The PDK used here is IHP SG13G2 with a modified .lib file: the timing, capacitance and power values were changed, while the .lef, .gds and wire RC files are unchanged. All results below are for the modified .lib, and differ from what the original PDK gives.

===== src/rtl/btn_pkg.sv =====
// Shared definitions for the push-button front end: classifier state type,
// 10 kHz default timing constants and a counter-width helper.
package btn_pkg;

   // Classifier state: waiting for a press, pressed and timing, long press seen
   typedef enum logic [1:0] {
      IDLE = 2'd0,
      HELD = 2'd1,
      LONG = 2'd2
   } btn_state_e;

   // Defaults for a 10 kHz counter clock
   localparam int DEBOUNCE_CYCLES = 200;    // 20 ms
   localparam int LONG_CYCLES     = 10000;  // 1 s
   localparam int REPEAT_CYCLES   = 2000;   // 200 ms

   // Counter width for a counter that runs 0 .. n-1; never narrower than 1 bit
   function automatic int cnt_width(input int n);
      return (n <= 1) ? 1 : $clog2(n);
   endfunction

endpackage


===== src/rtl/btn_debounce.sv =====
// Synchronizer plus debouncer for one raw push-button. A level change on the
// synchronized input is accepted only after DEBOUNCE_CYCLES consecutive cycles
// of disagreement with the current debounced level; shorter glitches vanish.
// Also used for the set and sw buttons.
module btn_debounce
   import btn_pkg::*;
#(
   parameter int SYNC_STAGES     = 2,
   parameter int DEBOUNCE_CYCLES = btn_pkg::DEBOUNCE_CYCLES
) (
   input  logic clk,
   input  logic reset,
   input  logic btn_raw,
   output logic btn_db
);

   localparam int CW = cnt_width(DEBOUNCE_CYCLES);
   localparam logic [CW-1:0] CNT_MAX = CW'(DEBOUNCE_CYCLES - 1);

   logic [SYNC_STAGES-1:0] sync_q, sync_d;
   logic [CW-1:0]          cnt_q, cnt_d;
   logic                   db_q, db_d;
   logic                   s;

   assign s      = sync_q[SYNC_STAGES-1];
   assign btn_db = db_q;

   // Shift the raw pin through the synchronizer; count disagreement cycles
   always_comb begin
      sync_d = {sync_q[SYNC_STAGES-2:0], btn_raw};
      cnt_d  = cnt_q;
      db_d   = db_q;
      if (s == db_q) begin
         cnt_d = '0;
      end else if (cnt_q == CNT_MAX) begin
         db_d  = ~db_q;
         cnt_d = '0;
      end else begin
         cnt_d = cnt_q + 1'b1;
      end
   end

   // State registers with synchronous reset
   always_ff @(posedge clk) begin
      if (reset) begin
         sync_q <= '0;
         cnt_q  <= '0;
         db_q   <= 1'b0;
      end else begin
         sync_q <= sync_d;
         cnt_q  <= cnt_d;
         db_q   <= db_d;
      end
   end

endmodule


===== src/rtl/button_press_classifier.sv =====
// Turns one bouncing push-button into clean single-cycle inc_short / inc_long
// strobes. A press held for LONG_CYCLES cycles gives inc_long; a shorter one
// gives inc_short on release.
// Optional feature: define BTN_AUTOREPEAT_EN to repeat inc_long every
// REPEAT_CYCLES cycles while the button stays held after the first inc_long.
module button_press_classifier
   import btn_pkg::*;
#(
   parameter int SYNC_STAGES     = 2,
   parameter int DEBOUNCE_CYCLES = btn_pkg::DEBOUNCE_CYCLES,
   parameter int LONG_CYCLES     = btn_pkg::LONG_CYCLES,
   parameter int REPEAT_CYCLES   = btn_pkg::REPEAT_CYCLES
) (
   input  logic clk,
   input  logic reset,
   input  logic btn_raw,
   output logic btn_db,
   output logic inc_short,
   output logic inc_long
);

   localparam int HW = cnt_width(LONG_CYCLES);
   localparam logic [HW-1:0] HOLD_MAX = HW'(LONG_CYCLES - 1);

   btn_state_e    state_q, state_d;
   logic [HW-1:0] hold_cnt_q, hold_cnt_d;
   logic          inc_short_q, inc_short_d;
   logic          inc_long_q, inc_long_d;
   logic          db;

`ifdef BTN_AUTOREPEAT_EN
   localparam int RW = cnt_width(REPEAT_CYCLES);
   localparam logic [RW-1:0] REP_MAX = RW'(REPEAT_CYCLES - 1);
   logic [RW-1:0] rep_cnt_q, rep_cnt_d;
`endif

   btn_debounce #(
      .SYNC_STAGES     (SYNC_STAGES),
      .DEBOUNCE_CYCLES (DEBOUNCE_CYCLES)
   ) u_debounce (
      .clk     (clk),
      .reset   (reset),
      .btn_raw (btn_raw),
      .btn_db  (db)
   );

   assign btn_db    = db;
   assign inc_short = inc_short_q;
   assign inc_long  = inc_long_q;

   // Next-state and strobe logic; a release in HELD wins over the long threshold
   always_comb begin
      state_d     = state_q;
      hold_cnt_d  = hold_cnt_q;
      inc_short_d = 1'b0;
      inc_long_d  = 1'b0;
`ifdef BTN_AUTOREPEAT_EN
      rep_cnt_d   = rep_cnt_q;
`endif
      case (state_q)
         IDLE: begin
            if (db) begin
               state_d    = HELD;
               hold_cnt_d = '0;
            end
         end
         HELD: begin
            if (!db) begin
               state_d     = IDLE;
               inc_short_d = 1'b1;
            end else if (hold_cnt_q == HOLD_MAX) begin
               state_d    = LONG;
               inc_long_d = 1'b1;
`ifdef BTN_AUTOREPEAT_EN
               rep_cnt_d  = '0;
`endif
            end else begin
               hold_cnt_d = hold_cnt_q + 1'b1;
            end
         end
         LONG: begin
            if (!db) begin
               state_d = IDLE;
            end
`ifdef BTN_AUTOREPEAT_EN
            else if (rep_cnt_q == REP_MAX) begin
               inc_long_d = 1'b1;
               rep_cnt_d  = '0;
            end else begin
               rep_cnt_d = rep_cnt_q + 1'b1;
            end
`endif
         end
         default: begin
            state_d = IDLE;
         end
      endcase
   end

   // FSM, counters and registered strobes with synchronous reset
   always_ff @(posedge clk) begin
      if (reset) begin
         state_q     <= IDLE;
         hold_cnt_q  <= '0;
         inc_short_q <= 1'b0;
         inc_long_q  <= 1'b0;
`ifdef BTN_AUTOREPEAT_EN
         rep_cnt_q   <= '0;
`endif
      end else begin
         state_q     <= state_d;
         hold_cnt_q  <= hold_cnt_d;
         inc_short_q <= inc_short_d;
         inc_long_q  <= inc_long_d;
`ifdef BTN_AUTOREPEAT_EN
         rep_cnt_q   <= rep_cnt_d;
`endif
      end
   end

endmodule


===== config.mk =====
export PLATFORM = ihp-sg13g2
export DESIGN_NAME = button_press_classifier
export DESIGN_NICKNAME = d
export VERILOG_FILES = /design/src/rtl/btn_pkg.sv /design/src/rtl/btn_debounce.sv /design/src/rtl/button_press_classifier.sv
export SDC_FILE = /design/constraint.sdc
export NUM_CORES = 1
export LEC_CHECK = 0
export BUFFER_PORTS_ARGS = -buffer_cell sg13g2_buf_2
export CORE_ASPECT_RATIO = 1.25
export CORE_MARGIN = 35
export CORE_UTILIZATION = 45
export CTS_BUF_LIST = sg13g2_buf_16
export DETAILED_ROUTE_END_ITERATION = 6
export LIB_FILES = /design/modified/sg13g2_stdcell_typ_1p20V_25C.lib
export SLEW_MARGIN = 0
export SYNTH_ARGS = -nofsm -noshare
export SYNTH_HDL_FRONTEND = slang
export SYNTH_SLANG_ARGS = --single-unit

===== constraint.sdc =====
create_clock -name clk -period 1.7 [get_ports clk]
set_input_delay 0.34 -clock clk [delete_from_list [all_inputs] [get_ports clk]]
set_output_delay 0.34 -clock clk [all_outputs]
set_load 0.02 [all_outputs]

===== ihp-sg13g2_excerpts/config.mk =====
# From ihp-sg13g2/config.mk (excerpt)
# The design's config.mk overrides what is set with ?=.
export DONT_USE_CELLS += \
sg13g2_lgcp_1 \
sg13g2_sighold \
sg13g2_slgcp_1 \
sg13g2_dfrbp_2
export IO_PLACER_V ?= Metal2
export IO_PLACER_H ?= Metal3
export MIN_ROUTING_LAYER    ?= Metal2
export MAX_ROUTING_LAYER    ?= Metal5

===== ihp-sg13g2_excerpts/tech.lef =====
# From ihp-sg13g2/lef/sg13g2_tech.lef (excerpt)
LAYER Metal2
  TYPE ROUTING ;
  DIRECTION VERTICAL ;
  PITCH 0.48 ;
  WIDTH 0.20 ;
END Metal2
LAYER Metal3
  TYPE ROUTING ;
  DIRECTION HORIZONTAL ;
  PITCH 0.42 ;
  WIDTH 0.20 ;
END Metal3
LAYER Metal4
  TYPE ROUTING ;
  DIRECTION VERTICAL ;
  PITCH 0.48 ;
  WIDTH 0.20 ;
END Metal4
LAYER Metal5
  TYPE ROUTING ;
  DIRECTION HORIZONTAL ;
  PITCH 0.42 ;
  WIDTH 0.20 ;
END Metal5
# From ihp-sg13g2/lef/sg13g2_stdcell.lef (excerpt)
SITE CoreSite
  CLASS CORE ;
  SIZE 0.48 BY 3.78 ;
END CoreSite

===== ihp-sg13g2_excerpts/setRC.tcl =====
# From ihp-sg13g2/setRC.tcl (excerpt)
# Resistance in kohm and capacitance in pF, per um of wire. Final timing uses extracted values instead.
set_layer_rc -layer Metal2 -resistance 2.53519E-03 -capacitance 1.69121E-04
set_layer_rc -layer Metal3 -resistance 1.54329E-03 -capacitance 1.82832E-04
set_layer_rc -layer Metal4 -resistance 6.31424E-04 -capacitance 1.66454E-04
set_layer_rc -layer Metal5 -resistance 6.84051E-04 -capacitance 8.57431E-05
set_wire_rc -signal -resistance 2.07259E-03 -capacitance 1.73072E-04
set_wire_rc -clock -resistance 2.48603E-03 -capacitance 1.44812E-04

===== ihp-sg13g2_excerpts/modified/cells.lib =====
/* modified .lib (not the original values) */
/* An excerpt, not the whole library; the values are the modified ones that the flow read. It holds,
   for a selection of cell families, the type with the most instances after synthesis (run 1). Some
   cells of the worst setup path after layout (run 1) are included. Some of that path's arcs have
   their delay table, with only the index points near the path's slews and loads. Further tables are
   examples, with their first few index points only. Other cells, attributes and tables are omitted.
   */
/* /design/modified/sg13g2_stdcell_typ_1p20V_25C.lib (modified) */
library (sg13g2_stdcell_typ_1p20V_25C) {
  delay_model : table_lookup;
  capacitive_load_unit (1,pf);
  leakage_power_unit : "1pW";
  time_unit : "1ns";
  voltage_unit : "1V";
  nom_voltage : 1.2;
  power_lut_template (POWER_7x7ds1) {
    variable_1 : input_transition_time;
    variable_2 : total_output_net_capacitance;
  }
  lu_table_template (TIMING_DELAY_7x7ds1) {
    variable_1 : input_net_transition;
    variable_2 : total_output_net_capacitance;
  }
  power_lut_template (passive_POWER_7x1ds1) {
    variable_1 : input_transition_time;
  }
  cell (sg13g2_a21oi_1) {
    area : 9.072;
    cell_leakage_power : 135.083;
    pin (Y) {
      direction : "output";
      function : "!((A1*A2)+B1)";
      timing () {
        related_pin : "A1";
        timing_sense : negative_unate;
        timing_type : combinational;
        cell_rise (TIMING_DELAY_7x7ds1) {
          index_1 ("0.0186, 0.0966, 0.174");
          index_2 ("0.001, 0.0234, 0.039");
          values ( \
            "0.0713035, 0.271629, 0.408479", \
            "0.110425, 0.320966, 0.458461", \
            "0.13184, 0.362447, 0.501691" \
          );
        }
      }
    }
    pin (A1) {
      direction : "input";
      capacitance : 0.00364684;
      rise_capacitance : 0.00361296;
      fall_capacitance : 0.00368072;
    }
    pin (A2) {
      direction : "input";
      capacitance : 0.00368988;
      rise_capacitance : 0.00374594;
      fall_capacitance : 0.00363382;
    }
    pin (B1) {
      direction : "input";
      capacitance : 0.00348273;
      rise_capacitance : 0.00356805;
      fall_capacitance : 0.00339743;
    }
  }
  cell (sg13g2_and2_1) {
    area : 9.072;
    cell_leakage_power : 119.721;
    pin (X) {
      direction : "output";
      function : "(A*B)";
      timing () {
        related_pin : "A";
        timing_sense : positive_unate;
        timing_type : combinational;
        cell_rise (TIMING_DELAY_7x7ds1) {
          index_1 ("0.0186, 0.0966");
          index_2 ("0.001, 0.0234");
          values ( \
            "0.0583418, 0.118872", \
            "0.0866687, 0.148056" \
          );
        }
      }
    }
    pin (A) {
      direction : "input";
      capacitance : 0.00264426;
      rise_capacitance : 0.00264614;
      fall_capacitance : 0.00264237;
    }
    pin (B) {
      direction : "input";
      capacitance : 0.00263756;
      rise_capacitance : 0.00269308;
      fall_capacitance : 0.00258205;
    }
  }
  cell (sg13g2_buf_1) {
    area : 7.2576;
    pin (X) {
      direction : "output";
      function : "A";
      timing () {
        related_pin : "A";
        timing_sense : positive_unate;
        timing_type : combinational;
        cell_rise (TIMING_DELAY_7x7ds1) {
          index_1 ("0.3294, 0.6408");
          index_2 ("0.0234, 0.039, 0.0648, 0.108");
          values ( \
            "0.239191, 0.290499, 0.375, 0.516638", \
            "0.293829, 0.344698, 0.429092, 0.570203" \
          );
        }
      }
    }
    pin (A) {
      direction : "input";
      capacitance : 0.00230866;
      rise_capacitance : 0.00233858;
      fall_capacitance : 0.00227873;
    }
  }
  cell (sg13g2_buf_2) {
    area : 9.072;
    cell_leakage_power : 228.747;
    pin (X) {
      direction : "output";
      function : "A";
    }
    pin (A) {
      direction : "input";
      capacitance : 0.00267165;
      rise_capacitance : 0.00271626;
      fall_capacitance : 0.00262703;
    }
  }
  cell (sg13g2_dfrbpq_1) {
    area : 48.9888;
    cell_leakage_power : 433.939;
    pin (Q) {
      direction : "output";
      function : "IQ";
      timing () {
        related_pin : "CLK";
        timing_sense : non_unate;
        timing_type : rising_edge;
        cell_rise (TIMING_DELAY_7x7ds1) {
          index_1 ("0.0186, 0.0966");
          index_2 ("0.0234, 0.039");
          values ( \
            "0.285807, 0.341685", \
            "0.335016, 0.391043" \
          );
        }
      }
    }
    pin (CLK) {
      direction : "input";
      capacitance : 0.00324053;
      rise_capacitance : 0.00347414;
      fall_capacitance : 0.00296797;
      internal_power () {
        rise_power (passive_POWER_7x1ds1) {
          index_1 ("0.0186, 0.0966");
          values ( \
            "0.0131457, 0.012686" \
          );
        }
      }
    }
    pin (D) {
      direction : "input";
      capacitance : 0.00166096;
      rise_capacitance : 0.00164915;
      fall_capacitance : 0.00167277;
    }
    pin (RESET_B) {
      direction : "input";
      capacitance : 0.00595139;
      rise_capacitance : 0.00596301;
      fall_capacitance : 0.0059417;
    }
    ff (IQ,IQN) {
      clear : "RESET_B'";
      clocked_on : "CLK";
      next_state : "D";
    }
  }
  cell (sg13g2_inv_1) {
    area : 5.4432;
    cell_leakage_power : 74.3438;
    pin (Y) {
      direction : "output";
      function : "!(A)";
      timing () {
        related_pin : "A";
        timing_sense : negative_unate;
        timing_type : combinational;
        cell_rise (TIMING_DELAY_7x7ds1) {
          index_1 ("0.0186, 0.0966");
          index_2 ("0.001, 0.0234, 0.039");
          values ( \
            "0.0275567, 0.113762, 0.171704", \
            "0.0533768, 0.170688, 0.230938" \
          );
        }
      }
    }
    pin (A) {
      direction : "input";
      capacitance : 0.00344094;
      rise_capacitance : 0.00350304;
      fall_capacitance : 0.00337885;
    }
  }
  cell (sg13g2_mux2_1) {
    area : 18.144;
    cell_leakage_power : 266.046;
    pin (X) {
      direction : "output";
      function : "(!S*A0)+(S*A1)";
      timing () {
        related_pin : "A0";
        timing_sense : positive_unate;
        timing_type : combinational;
        cell_rise (TIMING_DELAY_7x7ds1) {
          index_1 ("0.0186, 0.0966, 0.174");
          index_2 ("0.001, 0.0234, 0.039");
          values ( \
            "0.0878716, 0.166418, 0.21579", \
            "0.127371, 0.206288, 0.255768", \
            "0.154251, 0.234161, 0.283799" \
          );
        }
      }
    }
    pin (A0) {
      direction : "input";
      capacitance : 0.00325324;
      rise_capacitance : 0.00330292;
      fall_capacitance : 0.00320355;
    }
    pin (A1) {
      direction : "input";
      capacitance : 0.00337499;
      rise_capacitance : 0.00342447;
      fall_capacitance : 0.00332551;
    }
    pin (S) {
      direction : "input";
      capacitance : 0.00590886;
      rise_capacitance : 0.00596301;
      fall_capacitance : 0.00585472;
    }
  }
  cell (sg13g2_nand2b_1) {
    area : 9.072;
    pin (Y) {
      direction : "output";
      function : "!(!A_N*B)";
      timing () {
        related_pin : "B";
        timing_sense : negative_unate;
        timing_type : combinational;
        cell_fall (TIMING_DELAY_7x7ds1) {
          index_1 ("0.0966, 0.174, 0.3294");
          index_2 ("0.001, 0.0234");
          values ( \
            "0.0703445, 0.193161", \
            "0.0867398, 0.228656", \
            "0.108109, 0.287235" \
          );
        }
      }
    }
    pin (A_N) {
      direction : "input";
      capacitance : 0.00233187;
      rise_capacitance : 0.00236298;
      fall_capacitance : 0.00230075;
    }
    pin (B) {
      direction : "input";
      capacitance : 0.00314638;
      rise_capacitance : 0.00326946;
      fall_capacitance : 0.00302332;
    }
  }
  cell (sg13g2_nand4_1) {
    area : 10.8864;
    cell_leakage_power : 60.4374;
    pin (Y) {
      direction : "output";
      function : "!(A*B*C*D)";
    }
    pin (A) {
      direction : "input";
      capacitance : 0.00298587;
      rise_capacitance : 0.00301857;
      fall_capacitance : 0.00295316;
    }
    pin (B) {
      direction : "input";
      capacitance : 0.00313075;
      rise_capacitance : 0.00323126;
      fall_capacitance : 0.00303024;
    }
    pin (C) {
      direction : "input";
      capacitance : 0.00315023;
      rise_capacitance : 0.00326396;
      fall_capacitance : 0.00303651;
    }
    pin (D) {
      direction : "input";
      capacitance : 0.00311931;
      rise_capacitance : 0.00324612;
      fall_capacitance : 0.00299252;
    }
  }
  cell (sg13g2_nor2_1) {
    area : 7.2576;
    cell_leakage_power : 66.3388;
    pin (Y) {
      direction : "output";
      function : "!(A+B)";
      timing () {
        related_pin : "A";
        timing_sense : negative_unate;
        timing_type : combinational;
        cell_fall (TIMING_DELAY_7x7ds1) {
          index_1 ("0.174, 0.3294");
          index_2 ("0.001, 0.0234");
          values ( \
            "0.0598616, 0.142781", \
            "0.0780217, 0.190845" \
          );
        }
      }
      internal_power () {
        related_pin : "B";
        rise_power (POWER_7x7ds1) {
          index_1 ("0.0186, 0.0966");
          index_2 ("0.001, 0.0234");
          values ( \
            "0.00206115, 0.00244667", \
            "0.00198418, 0.00221294" \
          );
        }
      }
    }
    pin (A) {
      direction : "input";
      capacitance : 0.00310149;
      rise_capacitance : 0.00307242;
      fall_capacitance : 0.00313056;
    }
    pin (B) {
      direction : "input";
      capacitance : 0.00297744;
      rise_capacitance : 0.00305263;
      fall_capacitance : 0.00290225;
    }
  }
  cell (sg13g2_o21ai_1) {
    area : 9.072;
    cell_leakage_power : 139.304;
    pin (Y) {
      direction : "output";
      function : "!((A1+A2)*B1)";
      timing () {
        related_pin : "A2";
        timing_sense : negative_unate;
        timing_type : combinational;
        cell_rise (TIMING_DELAY_7x7ds1) {
          index_1 ("0.0966, 0.174");
          index_2 ("0.001, 0.0234, 0.039");
          values ( \
            "0.112509, 0.32255, 0.460436", \
            "0.138934, 0.367098, 0.505545" \
          );
        }
      }
    }
    pin (A1) {
      direction : "input";
      capacitance : 0.00451788;
      rise_capacitance : 0.004642;
      fall_capacitance : 0.00439375;
    }
    pin (A2) {
      direction : "input";
      capacitance : 0.0044764;
      rise_capacitance : 0.0047269;
      fall_capacitance : 0.0042259;
    }
    pin (B1) {
      direction : "input";
      capacitance : 0.0043009;
      rise_capacitance : 0.00442149;
      fall_capacitance : 0.00418032;
    }
  }
  cell (sg13g2_or3_1) {
    area : 12.7008;
    cell_leakage_power : 110.95;
    pin (X) {
      direction : "output";
      function : "(A+B+C)";
      timing () {
        related_pin : "A";
        timing_sense : positive_unate;
        timing_type : combinational;
        cell_rise (TIMING_DELAY_7x7ds1) {
          index_1 ("0.0186, 0.0966");
          index_2 ("0.001, 0.0234");
          values ( \
            "0.0555185, 0.113689", \
            "0.0906801, 0.14919" \
          );
        }
      }
    }
    pin (A) {
      direction : "input";
      capacitance : 0.00313902;
      rise_capacitance : 0.00315182;
      fall_capacitance : 0.00312623;
    }
    pin (B) {
      direction : "input";
      capacitance : 0.00305843;
      rise_capacitance : 0.0031029;
      fall_capacitance : 0.00301396;
    }
    pin (C) {
      direction : "input";
      capacitance : 0.00290773;
      rise_capacitance : 0.00302426;
      fall_capacitance : 0.0027912;
    }
  }
  cell (sg13g2_tiehi) {
    area : 7.2576;
    cell_leakage_power : 45.8722;
    pin (L_HI) {
      direction : "output";
      function : "1";
    }
  }
  cell (sg13g2_xor2_1) {
    area : 14.5152;
    cell_leakage_power : 168.183;
    pin (X) {
      direction : "output";
      function : "(A^B)";
      timing () {
        related_pin : "A";
        timing_sense : non_unate;
        timing_type : combinational;
        cell_rise (TIMING_DELAY_7x7ds1) {
          index_1 ("0.0186, 0.0966");
          index_2 ("0.001, 0.0234");
          values ( \
            "0.0581389, 0.18876", \
            "0.0864662, 0.221529" \
          );
        }
      }
      internal_power () {
        related_pin : "B";
        rise_power (POWER_7x7ds1) {
          index_1 ("0.0186, 0.0966, 0.174");
          index_2 ("0.001, 0.0234");
          values ( \
            "0.0104644, 0.00984779", \
            "0.00943816, 0.00935641", \
            "0.00920895, 0.00924014" \
          );
        }
      }
    }
    pin (A) {
      direction : "input";
      capacitance : 0.00729649;
      rise_capacitance : 0.00738334;
      fall_capacitance : 0.00720964;
    }
    pin (B) {
      direction : "input";
      capacitance : 0.00652222;
      rise_capacitance : 0.0066253;
      fall_capacitance : 0.00641915;
    }
  }
}

The following results are with the modified .lib, not the original.
The excerpt's cells in the synthesized netlist (run 1)
{"cell": "dfrbpq_1", "n": 29, "area_um2": 1420.7}
{"cell": "nor2_1", "n": 17, "area_um2": 123.4}
{"cell": "xor2_1", "n": 10, "area_um2": 145.2}
{"cell": "nand4_1", "n": 6, "area_um2": 65.3}
{"cell": "and2_1", "n": 5, "area_um2": 45.4}
{"cell": "inv_1", "n": 4, "area_um2": 21.8}
{"cell": "mux2_1", "n": 3, "area_um2": 54.4}
{"cell": "a21oi_1", "n": 2, "area_um2": 18.1}
{"cell": "buf_2", "n": 2, "area_um2": 18.1}
{"cell": "o21ai_1", "n": 2, "area_um2": 18.1}
{"cell": "or3_1", "n": 1, "area_um2": 12.7}
{"cell": "nand2b_1", "n": 1, "area_um2": 9.1}
{"cell": "tiehi", "n": 1, "area_um2": 7.3}
{"cell": "other types (17)", "n": 46, "area_um2": 520.7}
{"cell": "total", "n": 129, "area_um2": 2480.3}

Cell delays on the worst setup path of the routed design (run 1)
Extracted parasitics: loads include the wires, and delays are computed at the effective capacitance, not at the whole load.
{"block": "layout_launch", "path_kind": "reg2reg", "launch_clock_arrival_ns": 0.1893}
{"cell": "dfrbpq_1", "arc": "CLK -> Q", "edges": "rise -> rise", "input_wire_delay_ns": 0.0000, "input_slew_ns": 0.0247, "output_load_pF": 0.0345, "cell_delay_ns": 0.3292, "t_out_ns": 0.5185}
{"cell": "nand2b_1", "arc": "B -> Y", "edges": "rise -> fall", "input_wire_delay_ns": 0.0003, "input_slew_ns": 0.1871, "output_load_pF": 0.0122, "cell_delay_ns": 0.1612, "t_out_ns": 0.6801}
{"cell": "o21ai_1", "arc": "A2 -> Y", "edges": "fall -> rise", "input_wire_delay_ns": 0.0001, "input_slew_ns": 0.1148, "output_load_pF": 0.0295, "cell_delay_ns": 0.3868, "t_out_ns": 1.0669}
{"cell": "buf_1", "arc": "A -> X", "edges": "rise -> rise", "input_wire_delay_ns": 0.0008, "input_slew_ns": 0.4037, "output_load_pF": 0.0440, "cell_delay_ns": 0.3192, "t_out_ns": 1.3870}
{"cell": "nor2_1", "arc": "A -> Y", "edges": "rise -> fall", "input_wire_delay_ns": 0.0006, "input_slew_ns": 0.2185, "output_load_pF": 0.0036, "cell_delay_ns": 0.0756, "t_out_ns": 1.4632}
{"block": "layout_path_end", "arrival_time_ns": 1.4633, "required_time_ns": 1.7337, "path_slack_ns": 0.2704}

The following results are with the modified .lib, not the original.
==> impl_metrics.toml, run 1 <==
[clock_network]
cts_hold_buffers = 0
ctsResizeCount = 0
insertion_delay_ps = 190
clock-root-buffer = "buf_16"
cts_buffer_depth = 2
cts_sinks = 29
cts_setup_buffers = 0
cts_tree = "done"
numCtsBuffers = 9
htreeDepth = 3
cts.clk_slew.worst_paths_ps = 20

[critical_path]
end_kind = "register"
critPathMaxStageDelay_ps = 390
reg2reg_depth = 4
critPathTopFamily = "compound AO/OA/AOI/OAI gates"
arrival_ps = 1460
crit_buf_inv = 1
cp_slowest_cell = "o21ai_1"
crit_required_ps = 1730
cp-start-kind = "register"
worstPathMaxFanout = 8
cp_cell_sequence = "nand2b_1 -> o21ai_1 -> buf_1 -> nor2_1"
worst-setup-path-type = "register to register"
crit_cells = 4

[sta]
hold_violations = 0
drv_slew = 0
finalCriticalPeriod_ps = 1430
slew_headroom_pct = 83.9
skew_ps = 2.88
period_share_pct = 84.1
fmax_mhz = 700
rsz0062_at_grt = "no"
worstMarginPinSlew_ps = 404
setup_tns_ps = 0
drv_fanout = 0
finalSetupViolCount = 0

[finish]
diodes = 0
nNetsFinal = 174
area_growth_pct = 25.5
drive_above_1_share_pct = 12.2
layout_common_cells = "29 x dfrbpq_1, 29 x tiehi, 17 x nor2_1"

[global_routing]
first_global_vias = 901
gr-usage-all-layers_pct = 2.39
grt_max_degree = 9
grt_remaining_overflow = 0
grt_pass1_wl_mm = 5.41
antenna_found_initial = 0

[synth]
yosys_register_bits = 29
seq_area_frac_synth_pct = 57.3
yosysTopAreaCellShare_pct = 57.3
yosysWarnings = 1
yosys-top-cells-area = "dfrbpq_1 57%, xor2_1 5.9%, nor2_1 5.0%"
yosysUniqueCellTypes = 30
ys.flop_type = "dfrbpq_1"
synth_top_area_cell = "dfrbpq_1"
synth_area_um2 = 2480
postSynthAreaPerCell_um2 = 19.2
syn_inst = 129

[drt]
vias_per_cell = 5.14
wl_metal3_mm = 1.31
drt-metal2-wl_mm = 1.82
vias = 884
ant_nets = 0
drc = 0
metal4_length_um = 44
drt-wirelength-per-cell_um = 18.4
first_pass_iters = 4
wl_mm = 3.17
drt_iter0_drc = 66

[placed_design]
dp_hpwl_mm = 2.41
port-buffer-count = 5
place_congestion = 0.481

[die]
initial_core_util_pct = 47.2
die_x_um = 136
die_h_um = 153
coreArea_um2 = 5260
die_area_um2 = 20900
ios = 6
num_rows = 21
nWellTaps = 0

[power_and_ir_drop]
p_leak_nw = 131
fin_total_pwr_w = 0.00254
max-vdd-ir-drop_mv = 5.49
powerDensity_nw_per_um2 = 815

[min_path]
hold_path_class = "input pin to register"
hold_path_depth = 2

[run]
drv_cap = 0

[status]
status = "finished clean"
## area by class of cell
type	count	area (um^2)
clock buffers	9	408
clock inverters	3	16.3
fillers	259	2150
inverters	5	29.0
multi-input cells	90	967
flip-flops and latches	29	1420
tie cells	29	210
repair buffers	7	59.9
## metrics by stage
stage,setup slack (ps),instances,util (%),area [um^2],hold WS (ps)
after global routing,78.5,172,59.2,3110,302
after CTS,265,172,59.2,3110,303
after floorplan,421,157,-,2680,293
after global placement,349,160,51.1,2690,312
after detailed placement,272,160,51.1,2690,316
final,270,172,59.2,3110,318
## per-layer routing
layer | global-route usage [%] | vias up | part of all wire, %
Metal4 | 0 | 0 | 1.4
Metal3 | 3.62 | 12 | 41
Metal1 | - | 514 | -
Metal2 | 6.18 | 358 | 57
Metal5 | 0 | - | 0
## state kept, by name (all words and copies together), names as in the netlist
| signal | cells |
|---|---|
| u_debounce.btn_db | 1 |
| hold_cnt_q | 14 |
| inc_short | 1 |
| state_q | 2 |
| inc_long | 1 |
| u_debounce.sync_q | 2 |
| u_debounce.cnt_q | 8 |
## path summary, 6_finish.rpt
check / startpoint / to / slack [ps]
worst min-delay path: btn_raw / u_debounce.sync_q[0] / 320
worst min register to register: u_debounce.sync_q[0] / u_debounce.sync_q[1] / 320
worst max-delay path: u_debounce.btn_db / hold_cnt_q[12] / 270
worst max register to register: u_debounce.btn_db / hold_cnt_q[12] / 270
## logic make-up (layout without fill, tap and decap cells)
kind of cell / Yosys count / after routing / synth area share [%]
buffers and inverters: 9 / 24 / 3.44
AND/OR/NAND/NOR: 65 / 65 / 24.8
AO/OA/AOI/OAI: 5 / 5 / 2.05
multiplexers: 3 / 3 / 2.19
XOR/XNOR: 17 / 17 / 9.95
other: 1 / 29 / 0.293
flip-flops: 29 / 29 / 57.3
## synth_stat cells (all sizes together) (4+ instances only)
| cell type | instances |
|---|---|
| and2 | 5 |
| and3 | 5 |
| buf | 4 |
| dfrbpq | 29 |
| inv | 5 |
| nand2 | 6 |
| nand3 | 4 |
| nand4 | 6 |
| nor2 | 20 |
| nor2b | 5 |
| nor3 | 4 |
| nor4 | 4 |
| xnor2 | 7 |
| xor2 | 10 |
## power by group
part	internal, W	total (W)	switching [W]
clock network	0.00115	0.00141	0.000265
logic	0.00000438	0.0000196	0.0000152
registers	0.00110	0.00110	0.00000116
## worst register-to-register path, delay by kind of cell (launching register included)
| kind | cells | stage delay, ps |
|---|---|---|
| compound gates | 1 | 390 |
| flops | 1 | 330 |
| buf+inv | 1 | 320 |
| simple gates | 2 | 240 |
No activity file was read; power rests on OpenSTA's default activity.
==> inputs of run 2 (changes only) <==
- ABC_AREA: default -> 1
- clock period: 1.7 -> 1.5 ns (I/O delays scaled with it)
The following results are with the modified .lib, not the original.
==> run 2 against run 1 <==
Worst setup slack worse by 100 ps. Critical endpoint unchanged. Global-route usage up 0.067 points. Sequential share of layout area down 0.71 points. Clock power up 13%. Total power up 13%. Hold slack worse by 39 ps. Synthesized cell count up 22%. Clock skew down 1.8 ps. Largest power group unchanged. First-iteration DRC count down 23%. Cell area up 1.6%. Critical path depth up 5. Register-to-register slack worse by 100 ps.
==> impl_metrics.toml, run 2 <==
[critical_path]
r2r_start = "hold_cnt_q[0]"
reg2reg_depth = 9
worst-setup-path-type = "register to register"
cp-start-kind = "register"
arrival_ps = 1350
crit_required_ps = 1520
critPathMaxStageDelay_ps = 260
worstPathMaxFanout = 4
crit_path_frequent_cell = "nand2_2"
cp_cell_sequence = "nand2_2 -> nor2b_2 -> and2_2 -> nand2_2 -> nor3_2 -> nand3_1 -> inv_1 -> nor2_1 -> nor3_1"
cp-endpoint = "hold_cnt_q[12]"
r2r_slack_ps = 170
rr_endpoint = "hold_cnt_q[12]"
startpoint = "hold_cnt_q[0]"
end_kind = "register"
cp_slowest_cell = "dfrbpq_1"

[synth]
ys.flop_type = "dfrbpq_1"
yosys_register_bits = 29
syn_inst = 157
yosys-top-cells-area = "dfrbpq_1 57%, nor2_1 9.9%, nor3_1 8.4%"
yosysWarnings = 1
postSynthAreaPerCell_um2 = 15.8
synth_area_um2 = 2480
synthTopCellsByCount = "34 x nor2_1, 29 x dfrbpq_1, 23 x nor3_1, 22 x inv_1, 11 x nand2_1"
synth_top_area_cell = "dfrbpq_1"
post-synth-top-count-cell = "nor2_1"
yosysTopAreaCellShare_pct = 57.2
seq_area_frac_synth_pct = 57.2
yosysUniqueCellTypes = 27

[sta]
finalCriticalPeriod_ps = 1330
drv_slew = 0
fmax_mhz = 752
drv_fanout = 0
finalSetupViolCount = 0
slew_headroom_pct = 91.8
setup_tns_ps = 0
skew_ps = 1.09
period_share_pct = 88.6
layout_setup_ws_ps = 171
worstMarginPinSlew_ps = 206
hold_violations = 0
rsz0062_at_grt = "no"

[clock_network]
cts_hold_buffers = 0
numCtsBuffers = 9
htreeDepth = 3
insertion_delay_ps = 190
cts_setup_buffers = 0
cts_sinks = 29
clock-root-buffer = "buf_16"
cts_tree = "done"
cts_buffer_depth = 2
cts.clk_slew.worst_paths_ps = 30
ctsResizeCount = 0

[finish]
nNetsFinal = 205
top_register = "hold_cnt_q"
diodes = 0
stdcell_count = 203
top_regs = "hold_cnt_q: 14 flops, u_debounce.cnt_q: 8 flops"
drive_above_1_share_pct = 12.8
fillCellCount = 275
layout_common_cells = "34 x nor2_1, 29 x dfrbpq_1, 29 x tiehi"
area_growth_pct = 27.3
final_common_cell = "nor2_1"
largest_reg_flops = 14

[power_and_ir_drop]
p_leak_nw = 126
max-vdd-ir-drop_mv = 8.09
powerDensity_nw_per_um2 = 910

[global_routing]
grt_pass1_wl_mm = 5.67
grt_remaining_overflow = 0
antenna_found_initial = 0
gr-usage-all-layers_pct = 2.46
grt_max_degree = 9
first_global_vias = 1011

[placed_design]
place_congestion = 0.457
dp_cells = 191
dp_slack_ps = 175
port-buffer-count = 5
dp_hpwl_mm = 2.65

[drt]
metal4_length_um = 53
wl_mm = 3.44
drc = 0
vias = 1030
first_pass_iters = 4
drt-metal2-wl_mm = 2.23
vias_per_cell = 5.07
drt-wirelength-per-cell_um = 16.9
drt_iter0_drc = 51
ant_nets = 0
wl_metal3_mm = 1.15

[die]
die_x_um = 136
initial_core_util_pct = 47.2
die_h_um = 153
ios = 6
coreArea_um2 = 5260
num_rows = 21
die_area_um2 = 20900
nWellTaps = 0

[min_path]
hold_path_depth = 2
hold_path_class = "input pin to register"

[status]
status = "finished clean"

[run]
drv_cap = 0
-- run 2: cell types whose count changed after synthesis, sizes merged, moves of 3 or more --
cell / delta
xnor2: -6
and4: -3
mux2: -3
nor2: +15
and3: -5
nand4: -5
xor2: -9
nor3: +22
inv: +19
nand2: +8
-- run 2: logic make-up (layout without fill, tap and decap cells) --
logic type,Yosys count,in the layout,synth area share (%)
other,1,29,0.292
AO/OA/AOI/OAI,2,2,0.731
AND/OR/NAND/NOR,97,97,34.5
flip-flops,29,29,57.2
XOR/XNOR,2,2,1.17
buffers and inverters,26,44,6.07
-- run 2: cell type report --
type,count,area (um^2),area share (%)
clock inverter,3,16.3,0.517
timing repair buffer,8,67.1,2.12
multi-input combinational,101,904,28.6
sequential,29,1420,44.9
clock buffer,9,408,12.9
inverter,24,134,4.25
tie,29,210,6.66
-- run 2: stage by stage --
step	cell area (um^2)	hold slack [ps]	power [W]	util [%]
after CTS	3160	271	0.00289	60.1
after detailed placement	2740	304	0.00128	52.0
after global placement	2740	299	0.00128	52.0
final	3160	279	0.00288	60.1
after global routing	3160	279	0.00293	60.1
after floorplan	2690	293	0.00128	-
-- run 2: worst min path at each step --
| stage | start | end | slack, ps |
|---|---|---|---|
| floorplan | u_debounce.sync_q[0] | u_debounce.sync_q[1] | 290 |
| global placement | u_debounce.sync_q[0] | u_debounce.sync_q[1] | 300 |
| detailed placement | u_debounce.sync_q[0] | u_debounce.sync_q[1] | 300 |
| CTS | btn_raw | u_debounce.sync_q[0] | 270 |
| global route | btn_raw | u_debounce.sync_q[0] | 280 |
| finish | btn_raw | u_debounce.sync_q[0] | 280 |
-- run 2: critical path: cells and delay by family, from the launching register on --
kind / cells / cell delay [ps]
buffers and inverters: 1 / 110
AND/OR/NAND/NOR: 8 / 780
flip-flops: 1 / 260
-- run 2: power breakdown --
part           internal (W)  switching, W  total (W)
clock               0.00130      0.000301    0.00160
combinational    0.00000609     0.0000176  0.0000237
sequential          0.00125    0.00000120    0.00125
total               0.00256      0.000320    0.00288
-- run 2: metal layers --
layer   track usage, %  vias to the layer above  share of wire, %
Metal4               0                        0               1.5
Metal1               -                      583                 -
Metal2            6.83                      437                65
Metal3            3.32                       10                34
Metal5               0                        -                 0
==> inputs of run 3 (changes only) <==
- CTS_BUF_LIST: sg13g2_buf_16 -> default
The following results are with the modified .lib, not the original.
==> run 3 against run 2 <==
Sequential power hardly changed. Flip-flop and latch count stayed put. Clock power is 67% lower. Via count is 1.1% lower. Register-to-register slack hardly changed. Largest cell class unchanged. Sequential share of layout area is 4.3 points higher.
==> impl_metrics.toml, run 3 (synthesis gave the netlist of run 2 again) <==
[clock_network]
cts.clk_slew.worst_paths_ps = 50
ctsResizeCount = 0
insertion_delay_ps = 270
cts_setup_buffers = 0
cts_buffer_depth = 2
clock-root-buffer = "buf_4"
cts_hold_buffers = 0
cts_sinks = 29
cts_tree = "done"
numCtsBuffers = 9
htreeDepth = 3

[finish]
top_register = "hold_cnt_q"
top_regs = "hold_cnt_q: 14 flops, u_debounce.cnt_q: 8 flops"
diodes = 0
final_common_cell = "nor2_1"
largest_reg_flops = 14
drive_above_1_share_pct = 12.8
area.sequential_um2 = 1420
nNetsFinal = 205
multi_input_area_um2 = 904
layout_common_cells = "34 x nor2_1, 29 x dfrbpq_1, 29 x tiehi"
area_growth_pct = 16.2
fillCellCount = 311
final_core_util_pct = 54.8

[critical_path]
arrival_ps = 1440
worst-setup-path-type = "register to register"
startpoint = "hold_cnt_q[0]"
worstPathMaxFanout = 4
rr_endpoint = "hold_cnt_q[12]"
crit_required_ps = 1590
cp_cell_sequence = "nand2_2 -> nor2b_2 -> and2_2 -> nand2_2 -> nor3_2 -> nand3_1 -> inv_1 -> nor2_1 -> nor3_1"
cp-start-kind = "register"
crit_path_frequent_cell = "nand2_2"
r2r_slack_ps = 160
cp-endpoint = "hold_cnt_q[12]"
end_kind = "register"
critPathTopFamily = "simple AND/OR/NAND/NOR gates"
r2r_start = "hold_cnt_q[0]"
crit_cells = 9
critPathMaxStageDelay_ps = 280
reg2reg_depth = 9
cp_slowest_cell = "dfrbpq_1"
crit_buf_inv = 1

[die]
die_area_um2 = 20900
die_h_um = 153
nWellTaps = 0
coreArea_um2 = 5260
initial_core_util_pct = 47.2
die_x_um = 136
ios = 6
num_rows = 21

[sta]
hold_violations = 0
finalSetupViolCount = 0
rsz0062_at_grt = "no"
drv_fanout = 0
fmax_mhz = 745
slew_headroom_pct = 91.2
worstMarginPinSlew_ps = 220
setup_tns_ps = 0
finalCriticalPeriod_ps = 1340
layout_setup_ws_ps = 159
period_share_pct = 89.4
skew_ps = 6.76
drv_slew = 0

[drt]
drc = 0
drt-wirelength-per-cell_um = 16.8
ant_nets = 0
wl_mm = 3.41
drt_iter0_drc = 69
vias_per_cell = 5.02
vias = 1019
wl_metal3_mm = 1.14
drt-metal2-wl_mm = 2.24
first_pass_iters = 4
metal4_length_um = 27

[power_and_ir_drop]
max-vdd-ir-drop_mv = 8.04
p_leak_nw = 125
powerDensity_nw_per_um2 = 626

[placed_design]
place_congestion = 0.457
dp_hpwl_mm = 2.65
port-buffer-count = 5
dp_slack_ps = 175

[global_routing]
gr-usage-all-layers_pct = 2.44
grt_pass1_wl_mm = 5.54
antenna_found_initial = 0
grt_remaining_overflow = 0
grt_max_degree = 9
first_global_vias = 985

[min_path]
hold_path_depth = 2
hold_path_class = "input pin to register"

[status]
status = "finished clean"

[run]
drv_cap = 0
==> run 3: how the worst min path moves through the flow <==
stage                                     from              endpoint  slack (ps)
after floorplan           u_debounce.sync_q[0]  u_debounce.sync_q[1]         290
after global placement    u_debounce.sync_q[0]  u_debounce.sync_q[1]         300
after detailed placement  u_debounce.sync_q[0]  u_debounce.sync_q[1]         300
after CTS                              btn_raw  u_debounce.sync_q[0]         190
after global routing                   btn_raw  u_debounce.sync_q[0]         180
final                                  btn_raw  u_debounce.sync_q[0]         200
==> run 3: layout make-up <==
type / instances / area share (%)
Clock buffer: 9 / 4.53
Multi-Input combinational cell: 101 / 31.3
Sequential cell: 29 / 49.3
Inverter: 24 / 4.66
Clock inverter: 3 / 0.566
Timing Repair Buffer: 8 / 2.33
Tie cell: 29 / 7.30
==> run 3: per-stage QoR <==
step | instance area (um^2) | total power (W) | instances | hold WS [ps]
final | 2880 | 0.00180 | 203 | 198
after detailed placement | 2740 | 0.00128 | 191 | 304
after CTS | 2880 | 0.00182 | 203 | 190
after floorplan | 2690 | 0.00128 | 185 | 293
after global routing | 2880 | 0.00185 | 203 | 180
after global placement | 2740 | 0.00128 | 191 | 299
==> run 3: where the power goes <==
part / internal, W / total, W / switching (W)
registers: 0.00124 / 0.00125 / 0.00000119
logic: 0.00000610 / 0.0000237 / 0.0000176
clock network: 0.000333 / 0.000535 / 0.000202
==> run 3: routing by layer <==
metal / vias up / global-route usage, % / part of all wire (%)
Metal1: 582 / - / -
Metal2: 435 / 6.77 / 66
Metal3: 2 / 3.29 / 34
Metal4: 0 / 0 / 0.79
Metal5: - / 0 / 0
